File: src/rtl/code_lock_pkg.sv
// Shared types and constants for the code lock controller.
package code_lock_pkg;

    typedef enum logic [1:0] {
        LOCKED,
        OPEN,
        SET_PW,
        LOCKOUT
    } lock_state_e;

    // RGB LEDs are active-low {R,G,B}
    localparam logic [2:0] RGB_GREEN = 3'b101;
    localparam logic [2:0] RGB_RED   = 3'b011;

    localparam int unsigned TRIES_W = 7;

    // Width of a counter that holds values 0..n-1.
    function automatic int unsigned cnt_w(input int unsigned n);
        return (n > 1) ? $clog2(n) : 1;
    endfunction

endpackage

File: src/rtl/code_lock_ctrl_if.sv
// Key, code and status bundle between the lock controller and the board.
interface code_lock_ctrl_if #(
    parameter int unsigned CW = 8
);
    logic          key_chk_n;
    logic          key_clr_n;
    logic          key_set_n;
    logic [CW-1:0] code_in;
    logic          open;
    logic          set_mode;
    logic          locked_out;
    logic [6:0]    tries_left;
    logic [3:0]    tries_tens;
    logic [3:0]    tries_ones;
    logic [2:0]    rgb_open;
    logic [2:0]    rgb_tries;

    modport master (
        output key_chk_n, key_clr_n, key_set_n, code_in,
        input  open, set_mode, locked_out, tries_left, tries_tens, tries_ones, rgb_open, rgb_tries
    );

    modport slave (
        input  key_chk_n, key_clr_n, key_set_n, code_in,
        output open, set_mode, locked_out, tries_left, tries_tens, tries_ones, rgb_open, rgb_tries
    );
endinterface

File: src/rtl/key_debounce.sv
// Samples active-low raw keys on a shared slow tick and emits one-clock press pulses.
module key_debounce
    import code_lock_pkg::*;
#(
    parameter int unsigned N_KEYS     = 3,
    parameter int unsigned DEB_CYCLES = 1_000_000
) (
    input  logic              clk,
    input  logic              rst_n,
    input  logic [N_KEYS-1:0] keys_n_i,
    output logic [N_KEYS-1:0] press_o
);

    localparam int unsigned    CntW   = cnt_w(DEB_CYCLES);
    localparam logic [CntW-1:0] CntMax = CntW'(DEB_CYCLES - 1);

    logic [CntW-1:0]   cnt_q, cnt_d;
    logic              tick;
    logic [N_KEYS-1:0] sync1_q, sync2_q;
    logic [N_KEYS-1:0] samp_q, samp_d;
    logic [N_KEYS-1:0] press_q, press_d;

    always_comb begin
        tick    = (cnt_q == CntMax);
        cnt_d   = tick ? '0 : cnt_q + CntW'(1);
        samp_d  = tick ? sync2_q : samp_q;
        // falling edge between consecutive samples is a press
        press_d = tick ? (samp_q & ~sync2_q) : '0;
    end

    always_ff @(posedge clk or negedge rst_n) begin
        if (!rst_n) begin
            cnt_q   <= '0;
            sync1_q <= '1;
            sync2_q <= '1;
            samp_q  <= '1;
            press_q <= '0;
        end else begin
            cnt_q   <= cnt_d;
            sync1_q <= keys_n_i;
            sync2_q <= sync1_q;
            samp_q  <= samp_d;
            press_q <= press_d;
        end
    end

    assign press_o = press_q;

endmodule

File: src/rtl/code_lock_ctrl.sv
// Code lock: password compare, tries counter, password change and lockout.
// Optional auto-unlock from lockout when LOCKOUT_TIMER_EN is defined.
module code_lock_ctrl
    import code_lock_pkg::*;
#(
    parameter int unsigned                 DIGITS         = 2,
    parameter int unsigned                 DIGIT_W        = 4,
    parameter logic [DIGITS*DIGIT_W-1:0]   PW_INIT        = '0,
    parameter int unsigned                 MAX_TRIES      = 5,
    parameter int unsigned                 DEB_CYCLES     = 1_000_000,
    parameter int unsigned                 LOCKOUT_CYCLES = 500_000_000
) (
    input logic             clk,
    input logic             rst_n,
    code_lock_ctrl_if.slave lock_io
);

    localparam int unsigned         CW       = DIGITS * DIGIT_W;
    localparam logic [TRIES_W-1:0]  MaxTries = TRIES_W'(MAX_TRIES);

    logic [2:0] press;
    logic       chk, clr, set;

    key_debounce #(
        .N_KEYS    (3),
        .DEB_CYCLES(DEB_CYCLES)
    ) u_debounce (
        .clk     (clk),
        .rst_n   (rst_n),
        .keys_n_i({lock_io.key_set_n, lock_io.key_clr_n, lock_io.key_chk_n}),
        .press_o (press)
    );

    assign chk = press[0];
    assign clr = press[1];
    assign set = press[2];

    lock_state_e        state_q, state_d;
    logic [CW-1:0]      pw_q, pw_d;
    logic [TRIES_W-1:0] tries_q, tries_d;
    logic [3:0]         tens_q, tens_d, ones_q, ones_d;

`ifdef LOCKOUT_TIMER_EN
    localparam int unsigned   LoW    = cnt_w(LOCKOUT_CYCLES);
    localparam logic [LoW-1:0] LoLoad = LoW'(LOCKOUT_CYCLES - 1);
    logic [LoW-1:0] lo_cnt_q, lo_cnt_d;
`endif

    always_comb begin
        state_d = state_q;
        pw_d    = pw_q;
        tries_d = tries_q;
`ifdef LOCKOUT_TIMER_EN
        lo_cnt_d = lo_cnt_q;
`endif
        // clr > set > chk in every state
        unique case (state_q)
            LOCKED: begin
                if (clr) begin
                    tries_d = MaxTries;
                end else if (set) begin
                    tries_d = tries_q;
                end else if (chk) begin
                    if (lock_io.code_in == pw_q) begin
                        state_d = OPEN;
                        tries_d = MaxTries;
                    end else if (tries_q > TRIES_W'(1)) begin
                        tries_d = tries_q - TRIES_W'(1);
                    end else begin
                        tries_d = '0;
                        state_d = LOCKOUT;
`ifdef LOCKOUT_TIMER_EN
                        lo_cnt_d = LoLoad;
`endif
                    end
                end
            end
            OPEN: begin
                if (clr) begin
                    state_d = LOCKED;
                    tries_d = MaxTries;
                end else if (set) begin
                    state_d = SET_PW;
                end else if (chk) begin
                    state_d = LOCKED;
                end
            end
            SET_PW: begin
                if (clr) begin
                    state_d = OPEN;
                end else if (set) begin
                    state_d = SET_PW;
                end else if (chk) begin
                    pw_d    = lock_io.code_in;
                    state_d = OPEN;
                end
            end
            LOCKOUT: begin
                if (clr) begin
                    state_d = LOCKED;
                    tries_d = MaxTries;
`ifdef LOCKOUT_TIMER_EN
                    lo_cnt_d = '0;
                end else if (lo_cnt_q == '0) begin
                    state_d = LOCKED;
                    tries_d = MaxTries;
                end else begin
                    lo_cnt_d = lo_cnt_q - LoW'(1);
`endif
                end
            end
        endcase
        tens_d = 4'(tries_d / TRIES_W'(10));
        ones_d = 4'(tries_d % TRIES_W'(10));
    end

    always_ff @(posedge clk or negedge rst_n) begin
        if (!rst_n) begin
            state_q <= LOCKED;
            pw_q    <= PW_INIT;
            tries_q <= MaxTries;
            tens_q  <= 4'(MAX_TRIES / 10);
            ones_q  <= 4'(MAX_TRIES % 10);
        end else begin
            state_q <= state_d;
            pw_q    <= pw_d;
            tries_q <= tries_d;
            tens_q  <= tens_d;
            ones_q  <= ones_d;
        end
    end

`ifdef LOCKOUT_TIMER_EN
    always_ff @(posedge clk or negedge rst_n) begin
        if (!rst_n) begin
            lo_cnt_q <= '0;
        end else begin
            lo_cnt_q <= lo_cnt_d;
        end
    end
`endif

    assign lock_io.open       = (state_q == OPEN) || (state_q == SET_PW);
    assign lock_io.set_mode   = (state_q == SET_PW);
    assign lock_io.locked_out = (state_q == LOCKOUT);
    assign lock_io.tries_left = tries_q;
    assign lock_io.tries_tens = tens_q;
    assign lock_io.tries_ones = ones_q;
    assign lock_io.rgb_open   = lock_io.open ? RGB_GREEN : RGB_RED;
    assign lock_io.rgb_tries  = lock_io.locked_out ? RGB_RED : RGB_GREEN;

endmodule

File: src/flat_wrapper.sv
// flat-port wrapper written by rule: the top's interface ports become plain ports
module code_lock_ctrl_flat import code_lock_pkg::*;
#(
    parameter int unsigned                 DIGITS         = 2,
    parameter int unsigned                 DIGIT_W        = 4,
    parameter logic [DIGITS*DIGIT_W-1:0]   PW_INIT        = '0,
    parameter int unsigned                 MAX_TRIES      = 5,
    parameter int unsigned                 DEB_CYCLES     = 1_000_000,
    parameter int unsigned                 LOCKOUT_CYCLES = 500_000_000
)
  (clk, rst_n, lock_io_key_chk_n, lock_io_key_clr_n, lock_io_key_set_n, lock_io_code_in, lock_io_open, lock_io_set_mode, lock_io_locked_out, lock_io_tries_left, lock_io_tries_tens, lock_io_tries_ones, lock_io_rgb_open, lock_io_rgb_tries);
  code_lock_ctrl_if #(.CW(8)) lock_io_i ();
  input logic clk;
  input logic rst_n;
  input wire logic [$bits(lock_io_i.key_chk_n)-1:0] lock_io_key_chk_n;
  input wire logic [$bits(lock_io_i.key_clr_n)-1:0] lock_io_key_clr_n;
  input wire logic [$bits(lock_io_i.key_set_n)-1:0] lock_io_key_set_n;
  input wire logic [$bits(lock_io_i.code_in)-1:0] lock_io_code_in;
  output wire logic [$bits(lock_io_i.open)-1:0] lock_io_open;
  output wire logic [$bits(lock_io_i.set_mode)-1:0] lock_io_set_mode;
  output wire logic [$bits(lock_io_i.locked_out)-1:0] lock_io_locked_out;
  output wire logic [$bits(lock_io_i.tries_left)-1:0] lock_io_tries_left;
  output wire logic [$bits(lock_io_i.tries_tens)-1:0] lock_io_tries_tens;
  output wire logic [$bits(lock_io_i.tries_ones)-1:0] lock_io_tries_ones;
  output wire logic [$bits(lock_io_i.rgb_open)-1:0] lock_io_rgb_open;
  output wire logic [$bits(lock_io_i.rgb_tries)-1:0] lock_io_rgb_tries;
  assign lock_io_i.key_chk_n = lock_io_key_chk_n;
  assign lock_io_i.key_clr_n = lock_io_key_clr_n;
  assign lock_io_i.key_set_n = lock_io_key_set_n;
  assign lock_io_i.code_in = lock_io_code_in;
  assign lock_io_open = lock_io_i.open;
  assign lock_io_set_mode = lock_io_i.set_mode;
  assign lock_io_locked_out = lock_io_i.locked_out;
  assign lock_io_tries_left = lock_io_i.tries_left;
  assign lock_io_tries_tens = lock_io_i.tries_tens;
  assign lock_io_tries_ones = lock_io_i.tries_ones;
  assign lock_io_rgb_open = lock_io_i.rgb_open;
  assign lock_io_rgb_tries = lock_io_i.rgb_tries;
  code_lock_ctrl #(.DIGITS(DIGITS), .DIGIT_W(DIGIT_W), .PW_INIT(PW_INIT), .MAX_TRIES(MAX_TRIES), .DEB_CYCLES(DEB_CYCLES), .LOCKOUT_CYCLES(LOCKOUT_CYCLES)) u_core (.clk(clk), .rst_n(rst_n), .lock_io(lock_io_i));
endmodule
File: config.mk
export PLATFORM = asap7
export DESIGN_NAME = code_lock_ctrl_flat
export DESIGN_NICKNAME = d
export VERILOG_FILES = /design/src/rtl/code_lock_pkg.sv /design/src/rtl/code_lock_ctrl_if.sv /design/src/rtl/key_debounce.sv /design/src/rtl/code_lock_ctrl.sv /design/src/flat_wrapper.sv
export SDC_FILE = /design/constraint.sdc
export NUM_CORES = 1
export LEC_CHECK = 0
export ABC_CLOCK_PERIOD_IN_PS = 730
export BUFFER_PORTS_ARGS = -buffer_cell BUFx2_ASAP7_75t_R
export CORE_MARGIN = 2
export CORE_UTILIZATION = 50
export CORNER = TC
export CTS_CLUSTER_SIZE = 24
export DETAILED_ROUTE_END_ITERATION = 7
export GPL_ROUTABILITY_DRIVEN = 0
export PLACE_DENSITY = 0.71
export SLEW_MARGIN = 20
export SYNTH_ARGS = -nofsm -noshare
export SYNTH_HDL_FRONTEND = slang
export SYNTH_SLANG_ARGS = --single-unit
File: constraint.sdc
# times in ps, capacitances in fF
create_clock -name clk -period 730 [get_ports clk]
set_input_delay 146 -clock clk [delete_from_list [all_inputs] [get_ports clk]]
set_output_delay 146 -clock clk [all_outputs]
set_load 2 [all_outputs]
File: asap7_excerpts/config.mk
# From asap7/config.mk (excerpt)
# A value set with ?= is a default, which the design's own settings replace.
export DONT_USE_CELLS          = *x1p*_ASAP7* *xp*_ASAP7*
export DONT_USE_CELLS          += SDF* ICG*
export MIN_ROUTING_LAYER       ?= M2
export MIN_CLK_ROUTING_LAYER   ?= M4
export MAX_ROUTING_LAYER       ?= M7
File: asap7_excerpts/tech.lef
# From asap7/lef/asap7_tech_1x_201209.lef (excerpt)
LAYER M1
  TYPE ROUTING ;
  DIRECTION VERTICAL ;
  PITCH 0.036 ;
  WIDTH 0.018 ;
END M1
LAYER M2
  TYPE ROUTING ;
  DIRECTION HORIZONTAL ;
  WIDTH 0.018 ;
  PITCH 0.045 0.036 ;
END M2
LAYER M3
  TYPE ROUTING ;
  DIRECTION VERTICAL ;
  PITCH 0.036 ;
  WIDTH 0.018 ;
END M3
LAYER M4
  TYPE ROUTING ;
  DIRECTION HORIZONTAL ;
  PITCH 0.048 ;
  WIDTH 0.024 ;
END M4
LAYER M5
  TYPE ROUTING ;
  DIRECTION VERTICAL ;
  PITCH 0.048 ;
  WIDTH 0.024 ;
END M5
LAYER M6
  TYPE ROUTING ;
  DIRECTION HORIZONTAL ;
  PITCH 0.064 ;
  WIDTH 0.032 ;
END M6
LAYER M7
  TYPE ROUTING ;
  DIRECTION VERTICAL ;
  PITCH 0.064 ;
  WIDTH 0.032 ;
  TYPE ROUTING ;
  DIRECTION VERTICAL ;
END M7
# From asap7/lef/asap7sc7p5t_28_R_1x_220121a.lef (excerpt)
SITE asap7sc7p5t
  CLASS CORE ;
  SIZE 0.054 BY 0.270 ;
END asap7sc7p5t
File: asap7_excerpts/setRC.tcl
# From asap7/setRC.tcl (excerpt)
# Resistance in kohm and capacitance in fF, per um of wire. Final timing uses extracted values instead.
set_layer_rc -layer M2 -resistance 4.62311E-02 -capacitance 1.84542E-01
set_layer_rc -layer M3 -resistance 3.63251E-02 -capacitance 1.53955E-01
set_layer_rc -layer M4 -resistance 2.03083E-02 -capacitance 1.89434E-01
set_layer_rc -layer M5 -resistance 1.93005E-02 -capacitance 1.71593E-01
set_layer_rc -layer M6 -resistance 1.18619E-02 -capacitance 1.76146E-01
set_layer_rc -layer M7 -resistance 1.25311E-02 -capacitance 1.47030E-01
set_wire_rc -signal -resistance 3.23151E-02 -capacitance 1.73323E-01
set_wire_rc -clock -resistance 5.13971E-02 -capacitance 1.44549E-01
File: asap7_excerpts/cells.lib
/* Excerpt of the cell library that the flow read, with its values unchanged. It holds, for a
   selection of cell families, the type with the most instances after synthesis of run 1. It also
   covers part of the worst setup path after layout of run 1. Delay tables are given for some arcs
   of that path, cut to the rows and columns near its slews and loads. Of an arc's conditions, only
   those that set its delay on the path are kept. Further tables are examples, with their first few
   index points only. All files have the units and conditions of the first. Other cells, attributes
   and tables are omitted. */
/* asap7/lib/NLDM/asap7sc7p5t_INVBUF_RVT_TT_nldm_220122.lib.gz */
library (asap7sc7p5t_INVBUF_RVT_TT_nldm_211120) {
  delay_model : table_lookup;
  capacitive_load_unit (1,ff);
  leakage_power_unit : "1pW";
  time_unit : "1ps";
  voltage_unit : "1V";
  nom_temperature : 25;
  nom_voltage : 0.7;
  operating_conditions (PVT_0P7V_25C) {
    process : 1;
    temperature : 25;
    voltage : 0.7;
  }
  cell (INVx1_ASAP7_75t_R) {
    area : 0.04374;
    leakage_power () {
      value : 51.1588;
    }
    pin (Y) {
      direction : output;
      function : "!A";
    }
    pin (A) {
      direction : input;
      capacitance : 0.619928;
      rise_capacitance : 0.619928;
      fall_capacitance : 0.619647;
    }
  }
}
/* asap7/lib/NLDM/asap7sc7p5t_SEQ_RVT_TT_nldm_220123.lib */
library (asap7sc7p5t_SEQ_RVT_TT_nldm_220123) {
  lu_table_template (delay_template_7x7) {
    variable_1 : input_net_transition;
    variable_2 : total_output_net_capacitance;
  }
  power_lut_template (passive_power_template_7x1) {
    variable_1 : input_transition_time;
  }
  cell (DFFASRHQNx1_ASAP7_75t_R) {
    area : 0.37908;
    leakage_power () {
      value : 288.555;
    }
    pin (QN) {
      direction : output;
      function : "IQN";
      timing () {
        related_pin : "CLK";
        timing_sense : non_unate;
        timing_type : rising_edge;
        cell_fall (delay_template_7x7) {
          index_1 ("40, 80, 160");
          index_2 ("2.88, 5.76");
          values ( \
            "77.9739, 91.4094", \
            "86.1947, 99.6339", \
            "97.4044, 110.844" \
          );
        }
      }
    }
    pin (CLK) {
      direction : input;
      capacitance : 0.462899;
      rise_capacitance : 0.462899;
      fall_capacitance : 0.461096;
      internal_power () {
        when : "(!D * !RESETN * !SETN * !QN)";
        rise_power (passive_power_template_7x1) {
          index_1 ("5, 10, 20");
          values ( \
            "0.267014, 0.264108, 0.259228" \
          );
        }
      }
    }
    pin (D) {
      direction : input;
      capacitance : 0.561679;
      rise_capacitance : 0.561679;
      fall_capacitance : 0.558755;
    }
    pin (RESETN) {
      direction : input;
      capacitance : 0.73979;
      rise_capacitance : 0.73979;
      fall_capacitance : 0.737324;
    }
    pin (SETN) {
      direction : input;
      capacitance : 1.07945;
      rise_capacitance : 1.07724;
      fall_capacitance : 1.07945;
    }
    ff (IQN,IQNN) {
      clear : "!SETN";
      clocked_on : "CLK";
      next_state : "!D";
      preset : "!RESETN";
    }
  }
}
/* asap7/lib/NLDM/asap7sc7p5t_SIMPLE_RVT_TT_nldm_211120.lib.gz */
library (asap7sc7p5t_SIMPLE_RVT_TT_nldm_211120) {
  lu_table_template (delay_template_7x7_x1) {
    variable_1 : input_net_transition;
    variable_2 : total_output_net_capacitance;
  }
  cell (AND2x2_ASAP7_75t_R) {
    area : 0.08748;
    pin (Y) {
      direction : output;
      function : "(A * B)";
      timing () {
        related_pin : "B";
        timing_sense : positive_unate;
        timing_type : combinational;
        cell_rise (delay_template_7x7_x1) {
          index_1 ("5, 10");
          index_2 ("1.44, 2.88");
          values ( \
            "19.3874, 22.9997", \
            "21.042, 24.6474" \
          );
        }
      }
    }
    pin (A) {
      direction : input;
      capacitance : 0.483326;
      rise_capacitance : 0.483326;
      fall_capacitance : 0.470103;
    }
    pin (B) {
      direction : input;
      capacitance : 0.526322;
      rise_capacitance : 0.526025;
      fall_capacitance : 0.526322;
    }
  }
  cell (AND3x1_ASAP7_75t_R) {
    area : 0.08748;
    leakage_power () {
      value : 100.76;
    }
    pin (Y) {
      direction : output;
      function : "(A * B * C)";
    }
    pin (A) {
      direction : input;
      capacitance : 0.589755;
      rise_capacitance : 0.589102;
      fall_capacitance : 0.589755;
    }
    pin (B) {
      direction : input;
      capacitance : 0.553015;
      rise_capacitance : 0.553015;
      fall_capacitance : 0.541101;
    }
    pin (C) {
      direction : input;
      capacitance : 0.55229;
      rise_capacitance : 0.55229;
      fall_capacitance : 0.539277;
    }
  }
  cell (NAND2x1_ASAP7_75t_R) {
    area : 0.08748;
    leakage_power () {
      value : 91.2355;
    }
    pin (Y) {
      direction : output;
      function : "(!A) + (!B)";
    }
    pin (A) {
      direction : input;
      capacitance : 0.990183;
      rise_capacitance : 0.990183;
      fall_capacitance : 0.953971;
    }
    pin (B) {
      direction : input;
      capacitance : 0.990331;
      rise_capacitance : 0.988843;
      fall_capacitance : 0.990331;
    }
  }
  cell (OR2x2_ASAP7_75t_R) {
    area : 0.08748;
    pin (Y) {
      direction : output;
      function : "(A) + (B)";
      timing () {
        related_pin : "B";
        timing_sense : positive_unate;
        timing_type : combinational;
        cell_fall (delay_template_7x7_x1) {
          index_1 ("20, 40");
          index_2 ("1.44, 2.88");
          values ( \
            "27.3217, 30.7461", \
            "33.2661, 36.7419" \
          );
        }
      }
    }
    pin (A) {
      direction : input;
      capacitance : 0.506717;
      rise_capacitance : 0.495458;
      fall_capacitance : 0.506717;
    }
    pin (B) {
      direction : input;
      capacitance : 0.520764;
      rise_capacitance : 0.520764;
      fall_capacitance : 0.519559;
    }
  }
  cell (OR3x1_ASAP7_75t_R) {
    area : 0.08748;
    pin (Y) {
      direction : output;
      function : "(A) + (B) + (C)";
      timing () {
        related_pin : "C";
        timing_sense : positive_unate;
        timing_type : combinational;
        cell_fall (delay_template_7x7_x1) {
          index_1 ("10, 20, 40, 80");
          index_2 ("0.72, 1.44, 2.88, 5.76");
          values ( \
            "29.074, 32.6708, 38.621, 48.8835", \
            "31.1625, 34.7543, 40.6799, 50.9759", \
            "34.8504, 38.4776, 44.4442, 54.7112", \
            "40.131, 43.9123, 50.0861, 60.5315" \
          );
        }
      }
    }
    pin (A) {
      direction : input;
      capacitance : 0.591509;
      rise_capacitance : 0.591509;
      fall_capacitance : 0.589412;
    }
    pin (B) {
      direction : input;
      capacitance : 0.553062;
      rise_capacitance : 0.541743;
      fall_capacitance : 0.553062;
    }
    pin (C) {
      direction : input;
      capacitance : 0.553348;
      rise_capacitance : 0.540973;
      fall_capacitance : 0.553348;
    }
  }
  cell (OR5x1_ASAP7_75t_R) {
    area : 0.11664;
    pin (Y) {
      direction : output;
      function : "(A) + (B) + (C) + (D) + (E)";
      timing () {
        related_pin : "D";
        timing_sense : positive_unate;
        timing_type : combinational;
        cell_fall (delay_template_7x7_x1) {
          index_1 ("40, 80, 160");
          index_2 ("2.88, 5.76, 11.52");
          values ( \
            "63.1926, 75.0521, 95.6129", \
            "68.937, 80.9289, 101.544", \
            "77.1637, 89.4684, 110.467" \
          );
        }
      }
      timing () {
        related_pin : "E";
        timing_sense : positive_unate;
        timing_type : combinational;
        cell_fall (delay_template_7x7_x1) {
          index_1 ("20, 40, 80");
          index_2 ("2.88, 5.76");
          values ( \
            "60.2208, 72.0801", \
            "63.4548, 75.3126", \
            "68.4875, 80.4544" \
          );
        }
      }
    }
    pin (A) {
      direction : input;
      capacitance : 0.516661;
      rise_capacitance : 0.516661;
      fall_capacitance : 0.515297;
    }
    pin (B) {
      direction : input;
      capacitance : 0.469667;
      rise_capacitance : 0.458156;
      fall_capacitance : 0.469667;
    }
    pin (C) {
      direction : input;
      capacitance : 0.468006;
      rise_capacitance : 0.456165;
      fall_capacitance : 0.468006;
    }
    pin (D) {
      direction : input;
      capacitance : 0.468636;
      rise_capacitance : 0.457041;
      fall_capacitance : 0.468636;
    }
    pin (E) {
      direction : input;
      capacitance : 0.505944;
      rise_capacitance : 0.493509;
      fall_capacitance : 0.505944;
    }
  }
  cell (XOR2x2_ASAP7_75t_R) {
    area : 0.16038;
    leakage_power () {
      value : 239.295;
    }
    pin (Y) {
      direction : output;
      function : "(A * !B) + (!A * B)";
      timing () {
        related_pin : "B";
        timing_sense : negative_unate;
        timing_type : combinational;
        when : "A";
        cell_rise (delay_template_7x7_x1) {
          index_1 ("5, 10, 20");
          index_2 ("1.44, 2.88, 5.76");
          values ( \
            "32.5345, 36.3248, 42.84", \
            "34.2749, 38.0655, 44.5554", \
            "37.7394, 41.5295, 48.0387" \
          );
        }
      }
    }
    pin (A) {
      direction : input;
      capacitance : 0.920837;
      rise_capacitance : 0.839147;
      fall_capacitance : 0.920837;
    }
    pin (B) {
      direction : input;
      capacitance : 0.972031;
      rise_capacitance : 0.972031;
      fall_capacitance : 0.964337;
    }
  }
}
# Yosys cells after proc, flatten, opt, wreduce, memory -nomap -nowiden
# Index checks and enable logic that the tools add are counted.
[op_classes]
n_reduce_logical = 5
add_sub_neg = 2
eq_ne = 12
mux = 24
magnitude_cmp = 1
n_div = 2
n_bitwise = 4
[ops]
columns = ["cell", "n"]
rows = [
  ["two-way mux 7 bit", 6],
  ["two-way mux 2 bit", 12],
  ["adder 20 x 1 -> 20 bit (second input constant)", 1],
  ["equality test 20 bit (second input constant)", 1],
  ["two-way mux 20 bit", 1],
  ["case mux 7 bit (2 select lines)", 1],
  ["two-way mux 3 bit", 3],
  ["equality test 8 bit", 1],
  ["!= test 2 bit (second input constant)", 4],
  ["case mux 2 bit (4 select lines)", 1],
  ["divider 7 x 4 -> 7 bit (second input constant)", 1],
  ["> comparator 7 x 1 -> 1 bit (second input constant)", 1],
  ["modulo 7 x 4 -> 7 bit (second input constant)", 1],
  ["AND reduction 7 bit", 1],
  ["subtractor 7 x 1 -> 7 bit (second input constant)", 1],
  ["equality test 2 bit (second input constant)", 2],
  ["!= test 4 x 1 -> 1 bit (second input constant)", 1],
  ["!= test 4 bit (second input constant)", 1],
  ["AND reduction 4 bit", 1],
  ["bitwise AND 3 bit", 1],
  ["!= test 3 x 2 -> 1 bit (second input constant)", 1],
  ["NOT 3 bit", 1],
  ["equality test 2 x 1 -> 1 bit (second input constant)", 1],
  ["logical NOT 2 bit", 1],
  ["3 further kinds", 4],
]
[word_totals]
out_inout_bits = 24
reg_bits = 57

# Longest topological paths before layout
# Gate-level depths: netlist of run 1.
[logic_depth]
ltp_word = 8
depth_mapped = 13
ltp_nobuf = 11

# Modules after synthesis
# Synthesis of run 1 repeated with hierarchy kept, for this count alone.
[unflattened]
cells_unflattened = 350
hier_area_um2 = 49.689
[by_module_without_submodules]
columns = ["module", "cells_per_inst", "instances", "area_per_inst_um2", "seq_area_each_um2"]
rows = [
  ["code_lock_ctrl", 224, 1, 28.548, 9.098],
  ["key_debounce", 126, 1, 21.141, 12.131],
]

# Worst setup path before layout of run 1
# OpenSTA, ideal clock, no wires.
[synth_timing]
path_type = "in2reg"
start = "input port lock_io_code_in[1]"
end = "register u_core.ones_q[1], in the netlist u_core.lock_io.tries_ones[1]"
path_slack_ps = 262.0
path_buffers = 1
arrival_ps = 446.6
setup_ps = 21.3
path_stages = 10
cell_sequence = "XNOR2x2 -> OR4x1 -> OA211x2 -> AO221x1 -> BUFx2 -> INVx1 -> AND4x1 -> OA21x2 -> OA31x2 -> AO221x1"
[synth_via]
elab_chain_cells = 7
[synth_lines]
columns = ["element", "line", "rtl"]
rows = [
  ["start, declared", "flat_wrapper.sv:18", "input wire logic [$bits(lock_io_i.code_in)-1:0] lock_io_code_in;"],
  ["equality test 8 bit", "code_lock_ctrl.sv:64", "if (lock_io.code_in == pw_q) begin"],
  ["two-way mux 7 bit", "code_lock_ctrl.sv:64", ""],
  ["two-way mux 7 bit", "code_lock_ctrl.sv:63", "end else if (chk) begin"],
  ["two-way mux 7 bit", "code_lock_ctrl.sv:61", "end else if (set) begin"],
  ["two-way mux 7 bit", "code_lock_ctrl.sv:59", "if (clr) begin"],
  ["case mux 7 bit (2 select lines)", "code_lock_ctrl.sv:57", "unique case (state_q)"],
  ["net u_core.tries_d[2]", "code_lock_ctrl.sv:40", "logic [TRIES_W-1:0] tries_q, tries_d;"],
  ["modulo 7 x 4 -> 7 bit", "code_lock_ctrl.sv:114", "ones_d = 4'(tries_d % TRIES_W'(10));"],
  ["net u_core.ones_d[1]", "code_lock_ctrl.sv:41", "logic [3:0] tens_q, tens_d, ones_q, ones_d;"],
  ["end signal, assigned", "code_lock_ctrl.sv:123", "ones_q <= 4'(MAX_TRIES % 10);"],
  ["end signal, assigned", "code_lock_ctrl.sv:129", "ones_q <= ones_d;"],
  ["end, declared", "code_lock_ctrl.sv:41", ""],
]
# The timed path passes the listed nets, and every way through them passes these cells.
# A chain may end at the register's enable or synchronous reset.

# Final worst setup path of run 1
[layout_timing]
start = "register u_core.u_debounce.cnt_q[1]"
end = "register u_core.u_debounce.cnt_q[19]"
[layout_via]
elab_chain_cells = 2
word_cells_on_any_way = 3
cone_classes = "add/sub (1); eq/ne (1); mux (1)"
[layout_lines]
columns = ["element", "line", "rtl"]
rows = [
  ["start, declared", "key_debounce.sv:17", "logic [CntW-1:0] cnt_q, cnt_d;"],
  ["start signal, assigned", "key_debounce.sv:39", "cnt_q <= cnt_d;"],
  ["adder 20 x 1 -> 20 bit / equality test 20 bit (equally long branches)", "key_debounce.sv:25, key_debounce.sv:24", ""],
  ["two-way mux 20 bit (*)", "key_debounce.sv:25", "cnt_d = tick ? '0 : cnt_q + CntW'(1);"],
  ["net u_core.u_debounce.cnt_d[19]", "key_debounce.sv:17", ""],
]
# The timed path passes the listed nets; every way through them passes the cells marked *.

# The excerpt's cells in the synthesized netlist of run 1
[synth_cell_usage]
columns = ["lib_cell", "n", "area_um2"]
rows = [
  ["DFFASRHQNx1", 56, 21.228],
  ["INVx1", 43, 1.881],
  ["NAND2x1", 25, 2.187],
  ["AND3x1", 24, 2.100],
  ["AND2x2", 22, 1.925],
  ["XOR2x2", 17, 2.726],
  ["OR3x1", 15, 1.312],
  ["OR2x2", 5, 0.437],
  ["OR5x1", 4, 0.467],
  ["other types (24)", 122, 14.347],
  ["total", 333, 48.610],
]

# Worst setup path after layout of run 1, arc by arc
# Loads are pin plus wire capacitance. Wire resistance can move a delay away from a plain table lookup.
[layout_launch]
path_type = "reg2reg"
launch_clk_at_ps = 60.5
[layout_arcs]
columns = ["lib_cell", "arc", "edge_in_out", "input_wire_delay_ps", "input_slew_ps", "load_cap_fF", "cell_delay_ps", "out_arrival_ps"]
rows = [
  ["DFFASRHQNx1", "CLK -> QN", "rise -> fall", 0.0, 51.7, 3.46, 82.9, 143.4],
  ["OR5x1", "D -> Y", "fall -> fall", 0.5, 43.1, 3.06, 64.2, 208.1],
  ["OR4x1", "D -> Y", "fall -> fall", 0.3, 33.6, 3.29, 53.9, 262.4],
  ["OR5x1", "E -> Y", "fall -> fall", 0.3, 32.6, 3.54, 64.7, 327.4],
  ["OR3x1", "C -> Y", "fall -> fall", 0.6, 37.6, 3.35, 45.5, 373.4],
  ["OR3x1", "C -> Y", "fall -> fall", 0.4, 30.8, 2.89, 42.6, 416.5],
  ["OR3x1", "C -> Y", "fall -> fall", 0.3, 27.4, 2.38, 39.9, 456.6],
  ["OR2x2", "B -> Y", "fall -> fall", 0.2, 24.1, 1.58, 28.8, 485.7],
  ["XOR2x2", "B -> Y", "fall -> rise", 0.1, 12.1, 0.54, 32.6, 518.4],
  ["AND2x2", "B -> Y", "rise -> rise", 0.0, 8.9, 0.71, 18.8, 537.2],
]
[layout_path_end]
arrival_ps = 537.3
required_ps = 776.6
path_slack_ps = 239.3

==> reports/results.ini, run 1 <==
[outcome]
status=completed

[power]
p_seq_share_pct=54.2
p_per_area_nw_per_um2=1920
switching_share_pct=34.4
p_leak_nw=44.2
p_clk_share_pct=38.1
combPwrFrac_pct=7.7
ir_drop_mv=0.824
power.switching_uw=36.4
p_int_uw=69.5

[synth]
synth_area_leaders=DFFASRHQNx1 (44%), XOR2x2 (5.6%), XNOR2x2 (4.6%)
syn_area_per_cell_um2=0.146
syn-cell-area_um2=48.6
yosysTopAreaCellShare_pct=43.7
synthFlopType=DFFASRHQNx1
seq_area_frac_synth_pct=43.7
synthArstFlopShare_pct=100
ys_ff_latch=56
yosys_warnings=1
yosys.cell_types.count=33
synth_cells=333
yosysTopAreaCell=DFFASRHQNx1

[detailed_routing]
drtIter0Drc=95
ant_nets=0
vias=3326
dr.max_layer_used=M5
drt-total-wl_um=845
drc=0
drt-m2-wl_um=329
wl_m4_um=60
firstDrtPassIters=4
wl_m3_um=429
viasPerCell=6.80
wl_per_cell_um=1.73

[worst_setup_path]
cp-start-kind=register
r2r-end=u_core.u_debounce.cnt_q[19]
arrival_ps=537
critPathRequiredTime_ps=777
crit_fanout=4
r2r_cells=9
rrSetupSlack_ps=239
path_class=register to register
end_kind=register
rr_startpoint=u_core.u_debounce.cnt_q[1]

[clock_network]
clock_sinks=56
clockBufferDepth=2
postCtsSetupRepairBufs=0
cts_tree=built
cts_hold_buf=0
numCtsBuffers=5
clk_latency_ps=63
cts_resized=0
h-tree-depth=2
cts-root-buf=BUFx2
path_clk_slew_ps=55

[global_routing]
grt_max_degree=38
grt_pass1_vias=2900
grt_first_pass_wirelength_mm=1.39
grt_usage_pct=5.34
gr-total-overflow=0

[timing]
hold_slack_ps=44.5
rsz0062_at_grt=no
finalClockSkew_ps=8.82
period_needed_ps=491
worst_pin_slew_ps=136
slew_viol_final=0
fmax_mhz=2040
setup_viol=0
setup-tns-final_ps=0
hold_viol_final=0
finalCritPeriodShare_pct=67.2
max_slew_margin_pct=57.6

[cells_and_area]
diodes=0
nNetsFinal=431
area_growth_pct=13.8
fin_area_um2=55.3
utilization_pct=59.9
drive_gt1_share_pct=31.0

[floorplanning]
die-height_um=13.9
die_w_um=13.9
die_area_um2=192
start_util_pct=52.6
io_pins=37
coreArea_um2=92.4
rows=35

[place]
port_buffers=34
placed_area_um2=54.7
post-dp-hpwl_um=653

[worst_hold_path]
worstHoldStart=u_core.u_debounce.sync1_q[0]
hold_end=u_core.u_debounce.sync2_q[0]
hold_path.class=register to register
min_path_cells=1

[flow_run]
cap_violations=0

==> layer usage <==
layer	GRT usage, %	up-vias
M3	11.0	188
M7	0	-
M4	1.22	39
M1	-	1249
M6	0	0
M5	1.41	0
M2	12.3	1850
==> logic make-up after synthesis <==
| kind of cell | share of synthesized area, % |
|---|---|
| other | 0.0900 |
| DFF | 43.7 |
| buffers and inverters | 5.97 |
| and+or+nand+nor | 21.7 |
| AOI/OAI and AO/OA | 17.8 |
| adders and majority gates | 0.540 |
| xor gates and xnor gates | 10.2 |
==> cells in the mapped netlist, types with 8 or more instances <==
master / count
XOR2x2: 17
AND2x2: 22
AND3x1: 24
AND4x1: 9
AO221x1: 8
OR3x1: 15
NAND2x1: 25
INVx1: 43
OA21x2: 16
AO21x1: 13
DFFASRHQNx1: 56
XNOR2x2: 14
BUFx2: 14
==> stage by stage <==
stage | total power, mW | setup WS, ps | instances
finish | 0.106 | 239 | 489
global placement | 0.0678 | 198 | 481
global route | 0.111 | 223 | 489
CTS | 0.107 | 238 | 489
floorplan | 0.0643 | 262 | 390
detailed placement | 0.0679 | 200 | 481
==> registers in the layout, indices dropped and copies added, names as in the netlist <==
name                       cells
u_core.u_debounce.sync1_q      3
u_core.lock_io.tries_left      7
u_core.u_debounce.cnt_q       20
u_core.u_debounce.press_o      3
u_core.u_debounce.samp_q       3
u_core.state_q                 2
u_core.lock_io.tries_ones      3
u_core.u_debounce.sync2_q      3
u_core.lock_io.tries_tens      4
u_core.pw_q                    8
==> worst max-delay path, stage by stage (launching register included) <==
cell and delay [ps]:
DFFASRHQNx1 83, OR5x1 64, OR4x1 54, OR5x1 65, OR3x1 46, OR3x1 43
OR3x1 40, OR2x2 29, XOR2x2 33, AND2x2 19
==> layout by cell type (no fill, tap or decap), types with 3 or more instances in the layout <==
master	count
TIEHIx1	58
DFFASRHQNx1	56
INVx1	43
BUFx2	39
NAND2x1	25
AND3x1	24
AND2x2	22
XOR2x2	17
OA21x2	16
OR3x1	15
XNOR2x2	14
AO21x1	13
AND4x1	9
AO221x1	8
NOR2x1	6
AOI21x1	6
OAI21x1	6
OR2x2	5
OA211x2	5
OR4x1	4
AO32x1	4
OR5x1	4
OA31x2	3
==> power by group through the flow <==
stage / logic (mW) / registers (mW) / clock network [mW]
after global routing: 0.00881 / 0.0575 / 0.0443
after detailed placement: 0.00815 / 0.0597 / 0
final: 0.00821 / 0.0574 / 0.0404
after floorplan: 0.00459 / 0.0597 / 0
after CTS: 0.00817 / 0.0574 / 0.0416
after global placement: 0.00810 / 0.0597 / 0
==> worst max path at each step <==
stage,to,slack (ps),from,cells past startpoint
detailed placement,u_core.lock_io.tries_ones[2],200,lock_io_code_in[0],11
finish,u_core.u_debounce.cnt_q[19],239,u_core.u_debounce.cnt_q[1],9
global placement,u_core.lock_io.tries_ones[2],198,lock_io_code_in[0],11
floorplan,u_core.lock_io.tries_ones[1],262,lock_io_code_in[1],10
global route,u_core.u_debounce.cnt_q[19],223,u_core.u_debounce.cnt_q[1],9
CTS,u_core.u_debounce.cnt_q[19],238,u_core.u_debounce.cnt_q[1],9
==> final cells by class <==
class,count,area [um2]
inverters,43,1.88
repair buffers,35,2.57
multi-input cells,219,24.4
fillers,512,37.0
well taps,70,2.04
clock inverters,3,0.277
tie cells,58,2.54
clock buffers,5,0.365
flip-flops and latches,56,21.2
Power figures use the tool's default switching activity.
==> run 2, diff against run 1 <==
- ABC_CLOCK_PERIOD_IN_PS: 730 -> 457
- clock period: 730 -> 457 ps (I/O delays scaled with it)
==> run 2 against run 1 <==
  * First-iteration DRC count is 11% higher
  * Count of clock-buffer cells in the layout stayed put
  * Sequential power is 60% higher
  * Power is 64% higher
  * Critical path depth stayed put
==> reports/results.ini, run 2 (same netlist as run 1, synthesis figures left out) <==
[clock_network]
cts_hold_buf=0  ; unchanged
path_clk_slew_ps=56  ; about the same
numCtsBuffers=5  ; unchanged
cts-root-buf=BUFx2
cts_resized=0  ; unchanged
clockBufferDepth=2  ; unchanged
clock_sinks=56  ; unchanged
clk_latency_ps=65  ; +2 ps
cts_tree=built
h-tree-depth=2  ; unchanged
postCtsSetupRepairBufs=0  ; unchanged

[worst_setup_path]
crit_fanout=4  ; unchanged
arrival_ps=488  ; -49 ps
slowest_stage=DFFASRHQNx1
slowest_delay_ps=79  ; -4 ps
rr_startpoint=u_core.u_debounce.cnt_q[2]
worst-path-buf-inv=0  ; unchanged
cp-start-kind=register
rrSetupSlack_ps=21  ; -218 ps
r2r_cells=9  ; unchanged
path_delay_family=simple AND/OR/NAND/NOR gates
r2r-end=u_core.u_debounce.cnt_q[19]
crit_chain=OR5x1, OR4x1, OR5x1, OR3x1, OR3x1, OR3x1, OR2x2, XOR2x2, AND2x2
critPathRequiredTime_ps=509  ; -267 ps
crit_path_frequent_cell=OR3x1
path_class=register to register
end_kind=register

[timing]
period_needed_ps=436  ; -54.9 ps
setup_viol=0  ; unchanged
slew_viol_final=0  ; unchanged
setup-tns-final_ps=0  ; unchanged
finalCritPeriodShare_pct=95.4  ; +28 points
rsz0062_at_grt=no
fmax_mhz=2290  ; +13%
finalClockSkew_ps=9.43  ; +0.616 ps
worst_pin_slew_ps=203  ; +67.5 ps
hold_viol_final=0  ; unchanged
max_slew_margin_pct=36.5  ; -21 points

[power]
p_per_area_nw_per_um2=3030  ; +58%
ir_drop_mv=1.23  ; +50%
finalPower_uw=173  ; +64%
p_leak_nw=48.1  ; +9.0%

[detailed_routing]
ant_nets=0  ; unchanged
wl_m4_um=65  ; +8.3%
wl_m3_um=451  ; +5.1%
vias=3347  ; +0.63%
viasPerCell=6.59  ; -3.1%
drc=0  ; unchanged
drt-total-wl_um=866  ; +2.5%
drtIter0Drc=105  ; +11%
firstDrtPassIters=4  ; unchanged
drt-m2-wl_um=326  ; -0.91%
wl_per_cell_um=1.70  ; -1.3%

[cells_and_area]
layout_common_cells=TIEHIx1 (58), DFFASRHQNx1 (56), INVx1 (43), BUFx2 (39), NAND2x1 (25)
drive_gt1_share_pct=34.0  ; +3.0 points
diodes=0  ; unchanged
largest_reg_flops=20  ; unchanged
nNetsFinal=450  ; +4.4%
area_growth_pct=17.8
top_register=u_core.u_debounce.cnt_q
final_common_cell=TIEHIx1

[outcome]
status=completed

[worst_hold_path]
hold_path.class=primary input to register
hold_end=u_core.u_debounce.sync1_q[1]
min_path_cells=1  ; unchanged
worstHoldStart=lock_io_key_clr_n

[global_routing]
grt_max_degree=42  ; +11%
grt_first_pass_wirelength_mm=1.41  ; +1.6%
gr-total-overflow=0  ; unchanged
grt_usage_pct=5.38  ; +0.049 points
grt_most_used_layer=M2
use_m4_pct=1.28  ; +0.061 points
grt_pass1_vias=2979  ; +2.7%
use_m3_pct=11.4  ; +0.36 points
grt_use_m2_pct=12.1  ; -0.21 points

[place]
port_buffers=34  ; unchanged
post-dp-hpwl_um=685  ; +4.9%

[flow_run]
cap_violations=0  ; unchanged

[floorplanning]
die-height_um=13.9  ; unchanged
die_w_um=13.9  ; unchanged
rows=35  ; unchanged
die_area_um2=192  ; unchanged
start_util_pct=52.6  ; unchanged
io_pins=37  ; unchanged
coreArea_um2=92.4  ; unchanged

## run 2: cell count changes in the layout (fill, tap and decap cells not counted), sizes merged
cell | previous run | this run
BUF | 40 | 59
CKINVDC | 0 | 1
INV | 46 | 45
## run 2: stage by stage
step                      worst slack [ps]  std cells  cell area (um2)  hold slack (ps)  util [%]
after floorplan                       3.96        390             51.1             46.6         -
after global placement                10.4        500             56.4             47.1      61.0
after detailed placement              10.1        500             56.4             48.4      61.0
after CTS                             21.0        508             57.3             16.0      62.0
after global routing                  8.56        508             57.3             12.1      62.0
final                                 21.2        508             57.3             18.2      62.0
## run 2: worst reg2reg max path, stage by stage (launching register included)
cell and delay (ps):
DFFASRHQNx1 79, OR5x1 61, OR4x1 45, OR5x1 44, OR3x1 35, OR3x1 40
OR3x1 40, OR2x2 29, XOR2x2 33, AND2x2 19
## run 2: layout make-up
class                      instances  area (um2)
fill                             517        35.1
multi-input combinational        219        24.4
sequential                        56        21.2
timing repair buffer              54        4.23
tie                               58        2.54
tap                               70        2.04
inverter                          43        1.88
clock inverter                     3       0.539
clock buffer                       5       0.365
## run 2: how the worst max path moves through the flow
stage                               startpoint  cells after the start                            to  slack (ps)
finish              u_core.u_debounce.cnt_q[2]                      9   u_core.u_debounce.cnt_q[19]          21
global route        u_core.u_debounce.cnt_q[2]                      9   u_core.u_debounce.cnt_q[19]           9
CTS                 u_core.u_debounce.cnt_q[2]                      9   u_core.u_debounce.cnt_q[19]          21
detailed placement          lock_io_code_in[5]                     11  u_core.lock_io.tries_tens[0]          10
global placement            lock_io_code_in[5]                     11  u_core.lock_io.tries_tens[0]          10
floorplan           u_core.u_debounce.cnt_q[1]                      9   u_core.u_debounce.cnt_q[19]           4
## run 2: metal layers
layer / vias to the layer above / share of wire, %
M7: - / 0
M2: 1853 / 38
M5: 0 / 2.7
M3: 184 / 52
M4: 23 / 7.5
M1: 1287 / -
M6: 0 / 0
## run 2: power breakdown
| part | switching (mW) | internal, mW |
|---|---|---|
| Combinational | 0.00872 | 0.00439 |
| Clock | 0.0522 | 0.0163 |
| Sequential | 0.000392 | 0.0913 |
==> run 3, diff against run 2 <==
- CORE_MARGIN: 2 -> unset
- RECOVER_POWER: unset -> 100
- SYNTH_HIERARCHICAL: unset -> 1
- SYNTH_MINIMUM_KEEP_SIZE: unset -> 0
==> run 3 against run 2 <==
  * Synthesized cell count rose by 5.1%
  * Critical path depth rose by 2
  * Design area fell by 1.8%
  * Count of clock-buffer cells in the layout did not move
  * Largest cell class unchanged
  * Non-clock buffer count fell by 9
  * Sequential share of layout area rose by 0.67 points
==> reports/results.ini, run 3 <==
[cells_and_area]
nNetsFinal=448  ; -0.44%
final_common_cell=TIEHIx1
top_register=u_core/u_debounce/cnt_q
diodes=0  ; unchanged
regArea_um2=21.2  ; unchanged
layout_common_cells=TIEHIx1 (58), DFFASRHQNx1 (56), INVx1 (52), BUFx2 (47)
multi_input_area_um2=23.8  ; -2.7%
largest_reg_flops=20  ; unchanged
drive_gt1_share_pct=29.8  ; -4.2 points
utilization_pct=58.2  ; -3.8 points
fin_area_um2=56.2  ; -1.8%
area_growth_pct=13.2
fillers=535  ; +3.5%

[synth]
yosys.cell_types.count=42  ; +27%
yosysMostFrequentCell=DFFASRHQNx1
ys_ff_latch=56  ; unchanged
synth_cells=350  ; +5.1%
synthArstFlopShare_pct=100  ; unchanged
syn_area_per_cell_um2=0.142  ; -2.7%
syn-cell-area_um2=49.7  ; +2.2%
synthFlopType=DFFASRHQNx1
yosys_warnings=34  ; +33
seq_area_frac_synth_pct=42.7  ; -0.95 points
yosysTopAreaCellShare_pct=42.7  ; -0.95 points
yosysTopAreaCell=DFFASRHQNx1
synthTopCellsByCount=DFFASRHQNx1 (56), INVx1 (52), AND3x1 (20), NAND2x1 (20)
synth_area_leaders=DFFASRHQNx1 (43%), INVx1 (4.6%), OA21x2 (3.7%)

[global_routing]
grt_max_degree=43  ; +2.4%
grt_pass1_vias=3153  ; +5.8%
grt_first_pass_wirelength_mm=1.40  ; -0.36%
gr-total-overflow=0  ; unchanged
grt_usage_pct=7.48  ; +2.1 points

[clock_network]
cts_tree=built
cts_resized=0  ; unchanged
h-tree-depth=2  ; unchanged
numCtsBuffers=5  ; unchanged
path_clk_slew_ps=57  ; about the same
clk_latency_ps=62  ; -2 ps
postCtsSetupRepairBufs=0  ; unchanged
cts-root-buf=BUFx2
clockBufferDepth=2  ; unchanged
cts_hold_buf=0  ; unchanged
clock_sinks=56  ; unchanged

[power]
p_seq_share_pct=53.9  ; +1.0 points
ir_drop_mv=1.26  ; +2.4%
p_leak_nw=45.5  ; -5.4%
combPwrFrac_pct=6.4  ; -1.2 points
p_clk_share_pct=39.7  ; +0.2 points
p_per_area_nw_per_um2=3000  ; -1.0%
p_int_uw=109  ; -2.4%
switching_share_pct=35.1  ; -0.27 points
finalPower_uw=168  ; -2.8%
power.switching_uw=59.1  ; -3.6%

[timing]
setup_slack_ps=30.5  ; +9.37 ps
rsz0062_at_grt=no
finalCritPeriodShare_pct=93.3  ; -2.1 points
setup-tns-final_ps=0  ; unchanged
max_slew_margin_pct=35.3  ; -1.2 points
period_needed_ps=426  ; -9.37 ps
slew_viol_final=0  ; unchanged
fmax_mhz=2340  ; +2.2%
finalClockSkew_ps=8.12  ; -1.32 ps
setup_viol=0  ; unchanged
hold_viol_final=0  ; unchanged
worst_pin_slew_ps=207  ; +3.83 ps

[flow_run]
cap_violations=0  ; unchanged

[place]
pre_cts_ws_ps=5.12  ; -5.00 ps
placed_area_um2=55.5  ; -1.4%
port_buffers=34  ; unchanged
post-dp-hpwl_um=620  ; -9.5%

[worst_setup_path]
crit_start=u_core/pw_q[5]
end_kind=register
critPathRequiredTime_ps=505  ; -5 ps
crit_chain=XNOR2x1, OR4x1, OA211x2, NOR2x1, OA21x2, INVx1, BUFx2, OAI21x1, AND4x1, OA31x2, XNOR2x2
path_class=register to register
rr_startpoint=u_core/pw_q[5]
arrival_ps=474  ; -14 ps
slowest_delay_ps=80  ; about the same
crit_fanout=7  ; +3
cp-start-kind=register
slowest_stage=DFFASRHQNx1

[detailed_routing]
wl_m4_um=80  ; +23%
drt-total-wl_um=822  ; -5.1%
ant_nets=0  ; unchanged
wl_per_cell_um=1.62  ; -5.1%
viasPerCell=6.51  ; -1.2%
firstDrtPassIters=4  ; unchanged
drtIter0Drc=90  ; -14%
drc=0  ; unchanged
drt-m2-wl_um=302  ; -7.4%
vias=3307  ; -1.2%
wl_m3_um=418  ; -7.3%

[floorplanning]
coreArea_um2=96.6  ; +4.6%
die_w_um=12.0  ; -14%
rows=36  ; +2.9%
die_area_um2=143  ; -25%
start_util_pct=51.4  ; -1.2 points
io_pins=37  ; unchanged
die-height_um=12.0  ; -14%

[worst_hold_path]
worstHoldStart=lock_io_key_set_n
hold_path.class=primary input to register

[outcome]
status=completed

[run 3: cell count changes after synthesis, moves of 7 or more]
cell,before,now
AND2x2,22,10
AO221x1,8,1
INVx1,43,52
NOR2x1,6,14
XNOR2x1,0,9
XNOR2x2,14,6
XOR2x2,17,5
[run 3: per-layer routing]
metal | GRT usage [%] | part of all wire [%] | vias up
M2 | 17.3 | 37 | 1824
M6 | 0 | 0 | 0
M3 | 15.6 | 51 | 185
M1 | - | - | 1276
M5 | 1.97 | 2.6 | 0
M7 | 0 | 0 | -
M4 | 1.70 | 9.7 | 22
[run 3: critical path, delay by kind of cell (launching register included)]
family                 cells  cell delay (ps)
buffers and inverters      2               56
flip-flops                 1               80
XOR/XNOR                   2               50
AND/OR/NAND/NOR            3              105
AO/OA/AOI/OAI              4              118
[run 3: kinds of logic after synthesis]
logic type	share of synthesized area (%)
buffers and inverters	9.13
adders and majority gates	0.528
xor gates and xnor gates	6.72
other	0.176
DFF	42.7
and+or+nand+nor	22.0
AOI/OAI and AO/OA	18.7
[run 3: worst paths after layout]
kind | cells after the start | endpoint | slack, ps
setup reg to reg | 11 | u_core/lock_io.tries_ones[2] | 31
min in group asynchronous | 1 | u_core/pw_q[1] | 58
hold / removal | 1 | u_core/u_debounce/sync1_q[2] | 18
setup / recovery | 11 | u_core/lock_io.tries_ones[2] | 31
max in group asynchronous | 2 | u_core/u_debounce/cnt_q[3] | 278
hold reg to reg | 1 | u_core/u_debounce/sync2_q[2] | 45
[run 3: power groups by stage]
stage                     Clock, mW  Sequential [mW]  Combinational [mW]
after global placement            0           0.0945              0.0106
after detailed placement          0           0.0945              0.0107
final                        0.0669           0.0909              0.0107
after CTS                    0.0684           0.0909              0.0107
after global routing         0.0729           0.0909              0.0116
after floorplan                   0           0.0944             0.00526
[run 3: final cells by class]
cell class                      instances  share of cell area, %
Tie cell                               58                   4.51
Clock buffer                            5                  0.648
Multi-Input combinational cell        215                   42.3
Inverter                               54                   4.25
Clock inverter                          3                  0.933
Tap cell                               72                   3.73
Sequential cell                        56                   37.7
Timing Repair Buffer                   45                   5.91
[run 3: per-stage QoR]
step / instances / hold WS [ps]
final: 508 / 18.1
after global routing: 508 / 11.7
after CTS: 508 / 16.4
after detailed placement: 500 / 47.6
after global placement: 500 / 46.7
after floorplan: 406 / 46.6
